**src/rtl/clk_div_prog.sv**
```systemverilog
// Multi-channel programmable clock divider with per-channel run enable and a
// valid/ready config port. Each channel emits a registered divided clock and a
// one-cycle tick at the start of every period.
module clk_div_prog #(
   parameter int NUM_CH   = 3,
   parameter int CNT_W    = 32,
   parameter int DEF_DIV  = 50000000,
   parameter int DEF_HIGH = 25000000,
   localparam int CH_W    = (NUM_CH > 1) ? $clog2(NUM_CH) : 1
) (
   input  logic              clk_i,
   input  logic              rst_i,
   input  logic [NUM_CH-1:0] en_i,
   input  logic              cfg_valid_i,
   output logic              cfg_ready_o,
   input  logic [CH_W-1:0]   cfg_ch_i,
   input  logic [CNT_W-1:0]  cfg_div_i,
   input  logic [CNT_W-1:0]  cfg_high_i,
   output logic              cfg_err_o,
   output logic [NUM_CH-1:0] clk_o,
   output logic [NUM_CH-1:0] tick_o
);

   localparam logic [CNT_W-1:0] DEF_DIV_W  = CNT_W'(DEF_DIV);
   localparam logic [CNT_W-1:0] DEF_HIGH_W = CNT_W'(DEF_HIGH);

   logic [NUM_CH-1:0] pendVec;
   logic [31:0]       chExt;
   logic              chInRange;
   logic              cfgFire;
   logic              cfgGood;
   logic              err_q;
   logic              err_d;

   // An out-of-range channel has no pending slot, so it is always accepted
   // and then reported as an error.
   always_comb begin
      cfg_ready_o = 1'b1;
      for (int c = 0; c < NUM_CH; c++) begin
         if (cfg_ch_i == CH_W'(c)) begin
            cfg_ready_o = ~pendVec[c];
         end
      end
   end

   assign chExt     = 32'(cfg_ch_i);
   assign chInRange = (chExt < 32'(NUM_CH));
   assign cfgFire   = cfg_valid_i & cfg_ready_o;
   assign cfgGood   = chInRange & (cfg_div_i >= CNT_W'(2)) & (cfg_high_i <= cfg_div_i);
   assign err_d     = cfgFire & ~cfgGood;

   always_ff @(posedge clk_i) begin
      if (rst_i) begin
         err_q <= 1'b0;
      end else begin
         err_q <= err_d;
      end
   end

   assign cfg_err_o = err_q;

   for (genvar c = 0; c < NUM_CH; c++) begin : gen_ch
      logic [CNT_W-1:0] cnt_q, cnt_d;
      logic [CNT_W-1:0] div_q, div_d;
      logic [CNT_W-1:0] high_q, high_d;
      logic [CNT_W-1:0] pdiv_q, pdiv_d;
      logic [CNT_W-1:0] phigh_q, phigh_d;
      logic             run_q, run_d;
      logic             pend_q, pend_d;
      logic             clk_q, clk_d;
      logic             tick_q, tick_d;
      logic             accept;
      logic             boundary;
      logic             applyPend;
      logic             applyDirect;

      // A stopped channel takes new settings at once; a running one holds them
      // until the last cycle of the current period (or until it is disabled).
      always_comb begin
         accept      = cfgFire & cfgGood & (cfg_ch_i == CH_W'(c));
         boundary    = run_q & (cnt_q == (div_q - CNT_W'(1)));
         applyPend   = pend_q & (~en_i[c] | boundary);
         applyDirect = accept & ~run_q;

         div_d   = div_q;
         high_d  = high_q;
         pdiv_d  = pdiv_q;
         phigh_d = phigh_q;
         pend_d  = pend_q;

         if (applyDirect) begin
            div_d  = cfg_div_i;
            high_d = cfg_high_i;
         end else if (applyPend) begin
            div_d  = pdiv_q;
            high_d = phigh_q;
            pend_d = 1'b0;
         end

         if (accept & run_q) begin
            pend_d  = 1'b1;
            pdiv_d  = cfg_div_i;
            phigh_d = cfg_high_i;
         end

         if (en_i[c]) begin
            cnt_d  = (~run_q | boundary) ? '0 : cnt_q + CNT_W'(1);
            run_d  = 1'b1;
            clk_d  = (cnt_d < high_d);
            tick_d = (cnt_d == '0);
         end else begin
            cnt_d  = '0;
            run_d  = 1'b0;
            clk_d  = 1'b0;
            tick_d = 1'b0;
         end
      end

      always_ff @(posedge clk_i) begin
         if (rst_i) begin
            cnt_q   <= '0;
            div_q   <= DEF_DIV_W;
            high_q  <= DEF_HIGH_W;
            pdiv_q  <= '0;
            phigh_q <= '0;
            run_q   <= 1'b0;
            pend_q  <= 1'b0;
            clk_q   <= 1'b0;
            tick_q  <= 1'b0;
         end else begin
            cnt_q   <= cnt_d;
            div_q   <= div_d;
            high_q  <= high_d;
            pdiv_q  <= pdiv_d;
            phigh_q <= phigh_d;
            run_q   <= run_d;
            pend_q  <= pend_d;
            clk_q   <= clk_d;
            tick_q  <= tick_d;
         end
      end

      assign pendVec[c] = pend_q;
      assign clk_o[c]   = clk_q;
      assign tick_o[c]  = tick_q;
   end

endmodule

```
**config.mk**
```make
export PLATFORM = asap7
export DESIGN_NAME = clk_div_prog
export DESIGN_NICKNAME = d
export VERILOG_FILES = /design/src/rtl/clk_div_prog.sv
export SDC_FILE = /design/constraint.sdc
export NUM_CORES = 1
export LEC_CHECK = 0
export ABC_AREA = 1
export BUFFER_PORTS_ARGS = -buffer_cell BUFx2_ASAP7_75t_R
export CAP_MARGIN = 30
export CORE_UTILIZATION = 45
export CORNER = WC
export DETAILED_ROUTE_END_ITERATION = 6
export PLACE_DENSITY = 0.65
export SLEW_MARGIN = 40
export SYNTH_ARGS = -nofsm -noshare
export SYNTH_HDL_FRONTEND = slang
export SYNTH_SLANG_ARGS = --single-unit
```
**constraint.sdc**
```tcl
# times in ps, capacitances in fF
create_clock -name clk_i -period 770 [get_ports clk_i]
set_clock_uncertainty 20 [all_clocks]
set_input_delay 115.5 -clock clk_i [delete_from_list [all_inputs] [get_ports clk_i]]
set_output_delay 115.5 -clock clk_i [all_outputs]
set_load 1 [all_outputs]
```
==> metrics.md, run 1 <==
| Metric | Value |
|---|---|
| Fraction of layout cells with a size suffix above 1 | 0.380 |
| Cts bufs inserted | 30 |
| Largest net degree at the start of global routing | 57 |
| Worst Setup End Kind | flip-flop |
| Critical path peak fanout | 5 |
| Status | finished with violations |
| Post-Syn Area | roughly 470 um2 |
| Initial Utilization | 0.453 |
| Slew HR | 0.406 |
| Unrepaired setup endpoints after global routing | true |
| Yosys synthesis warning count | 1 |
| ANT nets after route | 0 |
| Final #Nets | 4717 |
| #FFs+latches synth | 493 |
| Die Wd | about 34 um |
| Failing checks | negative setup slack |
| Ports | 80 |
| Sequential Power Share | 0.472 |
| Peak VDD IR | 2.22 mV |
| Vias | around 36000 |
| Clock buffer depth | 3 |
| Syn Area/Cell | around 0.12 um2 |
| Initial DRC count | roughly 510 |
| Place WS | -118 ps |
| Int Pwr | 0.956 mW |
| Via count of the first global-routing pass | 31300 |
| Vias per cell | 7.23 |
| Utilization after layout | 0.538 |
| Final setup margin | -104 ps |
| Die Area | 0.00118 mm2 |
| DR WL/cell | about 2.5 um |
| CTS tree | built |
| DRC Markers | 0 |
| Synth Instances | 3897 |
| FF+latch area | 144 um2 |
| Unique masters post-synth | 45 |
| Routed WL | 12.6 mm |
| Multi-input combinational cell area | 287 um2 |
| Clock Power Share | 0.371 |
| Area delta synth->final | 18.8% |
| Final period util | 1.14 |
| GP Congestion | 0.606 |
| Non-filler cells, final | 4967 |
| CP Launch Type | flip-flop |
| Minimum clock period | roughly 870 ps |
| Skew-Pair Late Insertion Delay | between 150 and 200 ps |
| Pwr dens | 2360 mW/mm2 |
| Core area | 0.00104 mm2 |
| Slew Viols, Final | 0 |
| Psw | 0.352 mW |
| PortBufs | 79 |
| Setup-failing EPs final | 49 |
| Post-placement cell count | 4833 |
| Leakage | 8220 nW |
| Sequential area share after synthesis | 0.306 |
| Detailed Place HPWL | 9.98 mm |
| Arrival time at the worst endpoint | 988 ps |
| Required time of the critical path | 883 ps |
| Comb power frac | 0.157 |
| Post-synth ARST share | 0 |
| Congestion Overflow GR | 0 |
| # diodes | 0 |
| Syn_nets | 3969 |
| CTS root buffer | BUFx8 |
| Reg clk slew, reported paths | 26 ps |
| Switching share of power | 0.267 |
| Worst-margin pin slew | 190 ps |
| Max-cap violations | 0 |
| H-tree Lvls | 1 |
| Peak Freq | between 1000 and 1500 MHz |
| Top_reg_cell synth | DFFHQNx1 |
| Reg2Reg Setup Slack | -104 ps |
| Global-route wire length before repair | 18.2 mm |
| Total track usage | 0.124 |
| Final Hold Fails | 0 |
| Hold crit path type | primary input to flip-flop |
| WS Path Type | flip-flop to flip-flop |
| 1st-pass router iterations | 7 |
| CTS sink count | 493 |
| # fillers | ~5500 |
| Row cnt | 119 |
| Die Ht | 34.3 um |
[flip-flops by register name (all words and copies together), names as in the netlist]
name and count:
cfg_err_o 1, gen_ch.clk_q 3, gen_ch.cnt_q 96, gen_ch.div_q 96, gen_ch.high_q 96, gen_ch.pdiv_q 96, gen_ch.pend_q 3, gen_ch.phigh_q 96
gen_ch.run_q 3, gen_ch.tick_q 3
[final cells by class]
| cell class | count | area share |
|---|---|---|
| flip-flops and latches | 493 | 0.258 |
| multi-input cells | 2663 | 0.515 |
| repair buffers | 964 | 0.147 |
| inverters | 493 | 0.0395 |
| well taps | 298 | 0.0156 |
| clock buffers | 43 | 0.0204 |
| clock inverters | 13 | 0.00390 |
[stage by stage]
step	instance area (um2)	total power, mW	hold slack (ps)	setup TNS (ps)
finish	557	1.32	7.97	-1450
global route	557	1.34	0.165	-3185
CTS	551	1.31	0.224	-530
detailed placement	530	0.840	57.1	-5319
global placement	530	0.839	56.4	-5004
floorplan	470	0.775	54.5	-171
[routing by layer]
metal	track usage	wire length [um]
M7	0	0
M5	0.0187	270
M6	0	0
M2	0.304	4840
M4	0.0237	1340
M3	0.256	6170
[cell usage after synthesis, types with 2 or more instances]
cell type,count,area [um2]
OR4x1,10,1.02
XOR2x1,7,1.22
OR3x1,71,6.21
OAI22x1,41,5.98
NOR3x2,2,0.583
AND2x2,163,14.3
NOR2x1,452,39.5
NAND2x1,469,41.0
BUFx12f,2,0.525
NAND2x2,24,3.50
AND3x2,2,0.204
BUFx3,16,1.40
AND4x1,18,1.84
OA211x2,65,7.58
AOI211x1,2,0.350
AO221x1,36,5.25
INVx2,13,0.758
MAJx2,19,2.49
DFFHQNx1,493,144
BUFx6f,9,1.31
AO32x1,10,1.17
AOI21x1,236,27.5
AO22x1,2,0.262
AO21x1,202,17.7
BUFx4f,2,0.233
NAND3x2,2,0.583
OAI21x1,205,23.9
NAND3x1,59,9.46
OR2x2,37,3.24
OA22x2,10,1.46
AND3x1,95,8.31
BUFx2,218,15.9
XNOR2x2,41,6.58
XNOR2x1,7,1.22
XOR2x2,169,27.1
AND5x1,9,1.05
OA21x2,139,14.2
NOR3x1,37,5.93
INVx1,479,21.0
NOR2x2,15,2.19
AOI22x1,5,0.729
[worst paths after layout]
path / endpoint / startpoint / depth (start not counted)
worst max-delay path: gen_ch[2].clk_q / gen_ch[2].div_q[10] / 22
worst min-delay path: gen_ch[0].phigh_q[16] / cfg_high_i[16] / 2
worst max register to register: gen_ch[2].clk_q / gen_ch[2].div_q[10] / 22
worst min register to register: gen_ch[1].phigh_q[11] / gen_ch[1].phigh_q[11] / 1
[cell usage in the layout (no fill, tap or decap), drive strengths merged, types with 2 or more instances in the layout]
master      n
AO21      202
OR3        71
AOI21     236
AND3       98
NAND2     493
DFFHQN    493
CKINVDC     3
AOI22       5
AO32       10
OA22       10
OA211      65
OAI21     205
NAND3      61
AO22        2
MAJ        19
AO221      36
OR4        10
OR2        37
XOR2      176
OAI22      41
AND5        9
XNOR2      48
BUF      1007
AOI211      2
NOR3       39
INV       503
NOR2      467
OA21      139
AND4       18
AND2      163
[kinds of logic after synthesis]
family,count (synthesis),share of synthesized area
compound gates,954,0.227
fa+ha+maj,19,0.00532
flops,493,0.306
buf+inv,741,0.0879
xor+xnor,224,0.0770
simple gates,1466,0.297
[critical path, cell delays in order (launching register included)]
cell,delay (ps)
DFFHQNx1,111
NAND2x1,54
NOR2x1,45
BUFx3,41
NAND2x2,19
NOR2x1,20
NAND2x1,33
XOR2x2,50
OAI21x1,15
NOR3x1,28
NAND2x2,32
INVx2,22
NAND3x1,29
AOI21x1,35
BUFx2,58
NAND2x1,28
AOI21x1,23
XOR2x2,44
NAND2x1,27
NOR2x1,32
NAND3x1,33
NOR2x1,26
AOI21x1,18
[what timing repair did]
| item | 4_1_cts | 5_1_grt |
|---|---|---|
| gates cloned | 8 | 7 |
| hold buffers | 11 | 4 |
| endpoints found under the setup margin | 94 | 136 |
| setup buffers | 34 | 13 |
| hold endpoints to repair | 11 | 4 |
| pin swaps | 54 | 56 |
| resized for setup | 49 | 93 |
[power groups by stage]
| stage | logic [mW] | clock network, mW | registers, mW |
|---|---|---|---|
| after floorplan | 0.133 | 0 | 0.642 |
| after global placement | 0.197 | 0 | 0.642 |
| after detailed placement | 0.198 | 0 | 0.642 |
| after CTS | 0.202 | 0.489 | 0.622 |
| after global routing | 0.214 | 0.508 | 0.621 |
| final | 0.206 | 0.488 | 0.622 |
Note: power is estimated with default switching activity, not from simulation.
==> inputs of run 2 (changes only) <==
Settings changed: CORE_MARGIN set to 3, HOLD_SLACK_MARGIN set to 8.0.
==> run 2 against run 1 <==
  * The flow still finishes with violations (negative setup slack)
  * Combinational power barely moved
  * Routed wire length rose by 0.23%
  * Clock-buffer cell count rose by 2
  * Cell count fell by 0.22%
  * Power rose by 0.56%
  * Global-route usage fell by 2.4 points
  * Setup slack improved by 7.6 ps
  * Register-to-register slack improved by 8 ps
  * Sequential share of layout area rose by 0.14 points
  * Fmax rose by 0.88%
  * Non-clock buffer count fell by 6
  * Clock power rose by 2%
==> metrics.md, run 2 (synthesized netlist as in run 1, its figures left out) <==
| Metric | Value |
|---|---|
| Slew HR | 0.394 (was 0.406) |
| Hold crit path type | primary input to flip-flop (unchanged) |
| Commonest non-fill, non-tap cell in the layout | BUFx2 (unchanged) |
| Post-Layout Inst Area | 554 um2 (was 557 um2) |
| Reg clk slew, reported paths | 25 ps (was 26 ps) |
| DRC Markers | 0 (unchanged) |
| Cts bufs inserted | 31 (was 30) |
| Setup-failing EPs final | 78 (was 49) |
| Hold Path Cell Cnt | 3 (was 2) |
| Routed WL | 12.6 mm (about the same) |
| Peak Freq | 1150 MHz (was 1140 MHz) |
| Minimum clock period | 867 ps (was 874 ps) |
| Pwr dens | 2390 mW/mm2 (was 2360 mW/mm2) |
| Most frequent cells in the layout | BUFx2 (745), DFFHQNx1 (492), INVx1 (468) (was BUFx2 (726), DFFHQNx1 (492), INVx1 (469)) |
| Post-placement cell count | 4826 (was 4833) |
| Total track usage | 0.0998 (was 0.124) |
| Worst setup path startpoint | gen_ch[0].div_q[12] (was gen_ch[2].div_q[10]) |
| Global-route wire length before repair | 18.4 mm (was 18.2 mm) |
| Final Hold Fails | 0 (unchanged) |
| Unrepaired setup endpoints after global routing | true (unchanged) |
| WL M2 | 4.93 mm (was 4.84 mm) |
| Initial DRC count | 642 (was 508) |
| Top Family by Delay on Critical Path | simple AND/OR/NAND/NOR gates (unchanged) |
| Worst-margin pin slew | 194 ps (was 190 ps) |
| CTS sink count | 493 (unchanged) |
| Hold_sp | cfg_high_i[22] (was cfg_high_i[16]) |
| Vias | 35900 (about the same) |
| Leakage | 8110 nW (was 8220 nW) |
| CP Launch Type | flip-flop (unchanged) |
| Ports | 80 (unchanged) |
| Max-cap violations | 0 (unchanged) |
| DR WL/cell | 2.55 um (was 2.54 um) |
| R2R Path Start | gen_ch[0].div_q[12] (was gen_ch[2].div_q[10]) |
| M4 routed WL | 1.28 mm (was 1.34 mm) |
| Vias per cell | 7.24 (was 7.23) |
| Clock buffer depth | 3 (unchanged) |
| Crit-path slowest cell | DFFHQNx1 (unchanged) |
| Arrival time at the worst endpoint | 983 ps (was 988 ps) |
| Total power draw | 1.32 mW (about the same) |
| Final period util | 1.13 (was 1.14) |
| Worst Hold Endpoint | gen_ch[2].phigh_q[22] (was gen_ch[0].phigh_q[16]) |
| 1st-pass router iterations | 6 (was 7) |
| GP Congestion | 0.621 (was 0.606) |
| Detailed Place HPWL | 10.3 mm (was 9.98 mm) |
| PortBufs | 79 (unchanged) |
| Fin Setup TNS | -1569 ps (was -1450 ps) |
| Peak VDD IR | 2.28 mV (was 2.22 mV) |
| Final setup margin | -96.8 ps (was -104 ps) |
| ANT nets after route | 0 (unchanged) |
| Worst Setup End Kind | flip-flop (unchanged) |
| Slew Viols, Final | 0 (unchanged) |
| CP Cell Sequence | BUFx3 -> BUFx2 -> BUFx2 -> XNOR2x2 -> XOR2x2 -> NOR2x1 -> NAND2x1 -> NOR2x1 -> NAND3x1 -> NOR2x2 -> NAND2x2 -> NOR2x1 -> OAI21x1 -> BUFx6f -> BUFx6f -> NAND2x1 -> AOI21x1 -> NOR2x1 -> XOR2x2 -> NOR3x1 -> NAND2x1 -> NOR2x1 -> AOI21x1 (was NAND2x1 -> NOR2x1 -> BUFx3 -> NAND2x2 -> NOR2x1 -> NAND2x1 -> XOR2x2 -> OAI21x1 -> NOR3x1 -> NAND2x2 -> INVx2 -> NAND3x1 -> AOI21x1 -> BUFx2 -> NAND2x1 -> AOI21x1 -> XOR2x2 -> NAND2x1 -> NOR2x1 -> NAND3x1 -> NOR2x1 -> AOI21x1) |
| H-tree Lvls | 1 (unchanged) |
| Initial Utilization | 0.457 (was 0.453) |
| R2R cell count | 23 (was 22) |
| Die Wd | 38.3 um (was 34.3 um) |
| M3 wire len | 6.13 mm (was 6.17 mm) |
| Via count of the first global-routing pass | 31200 (was 31300) |
| Max incr delay on CP | 99 ps (was 111 ps) |
| Status | finished with violations (unchanged) |
| Die Area | 0.00147 mm2 (was 0.00118 mm2) |
| WS Path Type | flip-flop to flip-flop (unchanged) |
| Reg2Reg Setup Slack | -97 ps (was -104 ps) |
| Largest net degree at the start of global routing | 46 (was 57) |
| Critical path peak fanout | 7 (was 5) |
| Failing checks | negative setup slack (unchanged) |
| Reg2reg end | gen_ch[0].clk_q (was gen_ch[2].clk_q) |
| Most frequent CP cell | NOR2x1 |
| Congestion Overflow GR | 0 (unchanged) |
| Fraction of layout cells with a size suffix above 1 | 0.377 (was 0.380) |
| Die Ht | 38.3 um (was 34.3 um) |
| Core area | 0.00103 mm2 (was 0.00104 mm2) |
| Area delta synth->final | 18.1% (was 18.8%) |
| Non-filler cells, final | 4956 (was 4967) |
| CTS root buffer | BUFx8 (unchanged) |
| WP buf/inv | 5 (was 3) |
| Required time of the critical path | 886 ps (was 883 ps) |
| Skew-Pair Late Insertion Delay | 162 ps (was 160 ps) |
| CTS tree | built (unchanged) |
| # diodes | 0 (unchanged) |
| Final #Nets | 4712 (was 4717) |
| Row cnt | 118 (was 119) |
| Placed cell area | 531 um2 (was 530 um2) |
-- run 2: through the flow --
stage                util  worst slack (ps)  hold slack (ps)
CTS                 0.536             -92.8             8.33
floorplan               -             -70.4             54.5
detailed placement  0.517              -101             57.2
finish              0.539             -96.8             16.7
global route        0.539              -129             8.35
global placement    0.515              -100             56.4
-- run 2: area by class of cell --
cell class | instances | area [um2]
tap | 296 | 8.63
sequential | 493 | 144
timing repair buffer | 958 | 80.1
fill | 5407 | 473
clock buffer | 45 | 12.1
multi-input combinational | 2663 | 286
inverter | 493 | 22.0
clock inverter | 8 | 1.56
-- run 2: timing repair --
item / in CTS / in global routing
endpoints found under the setup margin: 97 / 118
resized for setup: 60 / 40
hold buffers: 34 / 0
setup buffers: 20 / 13
cloned: 4 / 0
endpoints found under the hold margin: 33 / 0
pin swaps: 29 / 46
-- run 2: worst max-delay path by stage --
stage | to | cells after the start
global route | gen_ch[1].clk_q | 23
finish | gen_ch[0].clk_q | 23
detailed placement | gen_ch[2].clk_q | 23
floorplan | gen_ch[0].clk_q | 20
CTS | gen_ch[0].clk_q | 22
global placement | gen_ch[2].clk_q | 24
-- run 2: worst reg2reg max path: cells and delay by family, from the launching register on --
| kind | cells | stage delay [ps] |
|---|---|---|
| AOI/OAI and AO/OA | 3 | 94 |
| xor gates and xnor gates | 3 | 157 |
| buffers and inverters | 5 | 180 |
| DFF | 1 | 99 |
| and+or+nand+nor | 12 | 293 |
-- run 2: per-layer routing --
layer / GRT usage / share of wire
M2: 0.243 / 0.39
M4: 0.0162 / 0.10
M6: 0 / 0.00024
M5: 0.0165 / 0.024
M7: 0 / 0
M3: 0.205 / 0.48
-- run 2: where the power goes --
group / internal (mW) / total, mW / switching (mW)
clock network: 0.268 / 0.497 / 0.229
logic: 0.0882 / 0.205 / 0.110
registers: 0.613 / 0.622 / 0.00730
total: 0.969 / 1.32 / 0.346
==> inputs of run 3 (changes only) <==
Settings changed: PLACE_DENSITY 0.65 to unset, PLACE_DENSITY_LB_ADDON set to 0.1.
==> run 3 against run 2 <==
  * The run still ends with negative setup slack unresolved
  * Global-route usage grew 0.16 points
  * Worst hold slack gained 2.5 ps
  * Design area grew 0.84%
  * Via count shrank 0.73%
==> metrics.md, run 3 (synthesized netlist as in run 1, its figures left out) <==
| Metric | Value |
|---|---|
| Status | finished with violations (unchanged) |
| Failing checks | negative setup slack (unchanged) |
| Final setup margin | -106 ps (was -96.8 ps) |
| Commonest non-fill, non-tap cell in the layout | BUFx2 (unchanged) |
| 1st-pass router iterations | 4 (was 6) |
| # diodes | 0 (unchanged) |
| Peak Freq | 1140 MHz (was 1150 MHz) |
| Routed WL | 12.9 mm (was 12.6 mm) |
| CTS sink count | 493 (unchanged) |
| H-tree Lvls | 1 (unchanged) |
| Cts bufs inserted | 31 (unchanged) |
| Critical path peak fanout | 13 (was 7) |
| Setup-failing EPs final | 60 (was 78) |
| Slew HR | 0.442 (was 0.394) |
| Fraction of layout cells with a size suffix above 1 | 0.385 (was 0.377) |
| Worst Setup End Kind | flip-flop (unchanged) |
| Die Wd | 38.3 um (unchanged) |
| DRC Markers | 0 (unchanged) |
| Ports | 80 (unchanged) |
| Peak VDD IR | 1.76 mV (was 2.28 mV) |
| Pwr dens | 2350 mW/mm2 (was 2390 mW/mm2) |
| Initial Utilization | 0.457 (unchanged) |
| Reg clk slew, reported paths | 25 ps (about the same) |
| Largest net degree at the start of global routing | 74 (was 46) |
| Max-cap violations | 0 (unchanged) |
| Vias per cell | 7.13 (was 7.24) |
| ANT nets after route | 0 (unchanged) |
| Congestion Overflow GR | 0 (unchanged) |
| GP Congestion | 0.615 (was 0.621) |
| Die Ht | 38.3 um (unchanged) |
| Slew Viols, Final | 0 (unchanged) |
| Final #Nets | 4751 (was 4712) |
| Required time of the critical path | 872 ps (was 886 ps) |
| Fin Setup TNS | -1496 ps (was -1569 ps) |
| Vias | 35600 (was 35900) |
| PortBufs | 79 (unchanged) |
| CP Launch Type | flip-flop (unchanged) |
| WS Path Type | flip-flop to flip-flop (unchanged) |
| Place WS | -112 ps (was -101 ps) |
| Minimum clock period | 876 ps (was 867 ps) |
| CTS root buffer | BUFx8 (unchanged) |
| Die Area | 0.00147 mm2 (unchanged) |
| Initial DRC count | 559 (was 642) |
| Skew-Pair Late Insertion Delay | 157 ps (was 162 ps) |
| Final Hold Fails | 0 (unchanged) |
| Core area | 0.00103 mm2 (unchanged) |
| Clock buffer depth | 3 (unchanged) |
| Final period util | 1.14 (was 1.13) |
| Most frequent cells in the layout | BUFx2 (757), DFFHQNx1 (492), INVx1 (465) (was BUFx2 (745), DFFHQNx1 (492), INVx1 (468)) |
| Arrival time at the worst endpoint | 978 ps (was 983 ps) |
| Unrepaired setup endpoints after global routing | true (unchanged) |
| Detailed Place HPWL | 10.4 mm (was 10.3 mm) |
| Via count of the first global-routing pass | 31000 (was 31200) |
| Leakage | 8280 nW (was 8110 nW) |
| Row cnt | 118 (unchanged) |
| Total track usage | 0.101 (was 0.0998) |
| Area delta synth->final | 19.1% (was 18.1%) |
| Global-route wire length before repair | 18.6 mm (was 18.4 mm) |
| Hold crit path type | primary input to flip-flop (unchanged) |
| DR WL/cell | 2.58 um (was 2.55 um) |
| Worst-margin pin slew | 179 ps (was 194 ps) |
| CTS tree | built (unchanged) |
## run 3: cell count changes in the layout (fill, tap and decap cells not counted), moves of 4 or more
cell    change
BUFx10      -5
BUFx2      +12
BUFx3      +15
BUFx4f      +4
BUFx5       +5
BUFx6f      +4
NOR2x1      -4
NOR2x2      +4
## run 3: worst paths after layout
check                  startpoint  cells past startpoint  slack (ps)                   end
min                 cfg_div_i[16]                      3          19  gen_ch[2].pdiv_q[16]
max reg2reg    gen_ch[2].div_q[0]                     22        -106       gen_ch[2].clk_q
max            gen_ch[2].div_q[0]                     22        -106       gen_ch[2].clk_q
min reg2reg  gen_ch[2].phigh_q[9]                      1          56  gen_ch[2].phigh_q[9]
## run 3: power by group
group / switching [mW] / leakage (nW) / internal (mW)
registers: 0.00727 / 1310 / 0.613
clock network: 0.226 / 268 / 0.259
logic: 0.110 / 6700 / 0.0906
## run 3: per-layer routing
metal | routed length [um] | vias to the layer above | global-route usage
M7 | 0 | - | 0
M6 | 3 | 0 | 0
M5 | 343 | 2 | 0.0189
M4 | 902 | 149 | 0.0130
M3 | 6180 | 1509 | 0.204
M2 | 5460 | 19900 | 0.253
M1 | - | 14100 | -
## run 3: cell type report
type                    count  area [um2]
well taps                 296        8.63
clock inverters             9        1.08
multi-input cells        2663         287
repair buffers            997        84.5
flip-flops and latches    493         144
inverters                 493        22.1
clock buffers              47        11.9
fillers                  5698         468
## run 3: critical path: stages (launching register included)
cell      delay [ps]
DFFHQNx1          94
NAND2x2           35
NOR2x2            44
NAND3x1           50
NOR2x2            41
XOR2x2            58
NOR2x1            19
NAND3x1           22
NOR2x1            29
NAND2x1           38
INVx2             22
BUFx2             37
NAND2x2           19
NAND2x2           26
BUFx6f            45
OR3x1             57
NOR2x1            31
NOR2x1            23
NAND2x1           21
NOR2x1            26
NAND2x1           28
OAI21x1           28
AOI21x1           23
## run 3: metrics by stage
step / hold slack (ps) / instance area (um2) / utilization / cells / total power, mW
finish: 19.2 / 559 / 0.544 / 4998 / 1.31
global route: 8.11 / 559 / 0.544 / 4998 / 1.35
CTS: 8.18 / 553 / 0.538 / 4970 / 1.31
detailed placement: 57.0 / 532 / 0.518 / 4851 / 0.840
global placement: 56.7 / 531 / 0.517 / 4844 / 0.839
floorplan: 54.5 / 470 / - / 3897 / 0.775
## run 3: what timing repair did
action / 4_1_cts / 5_1_grt
hold endpoints to repair: 31 / 3
setup endpoints to repair: 65 / 115
setup buffers: 31 / 22
pin swaps: 33 / 41
hold buffers: 23 / 3
gates resized for setup: 72 / 78
cloned: 9 / 2
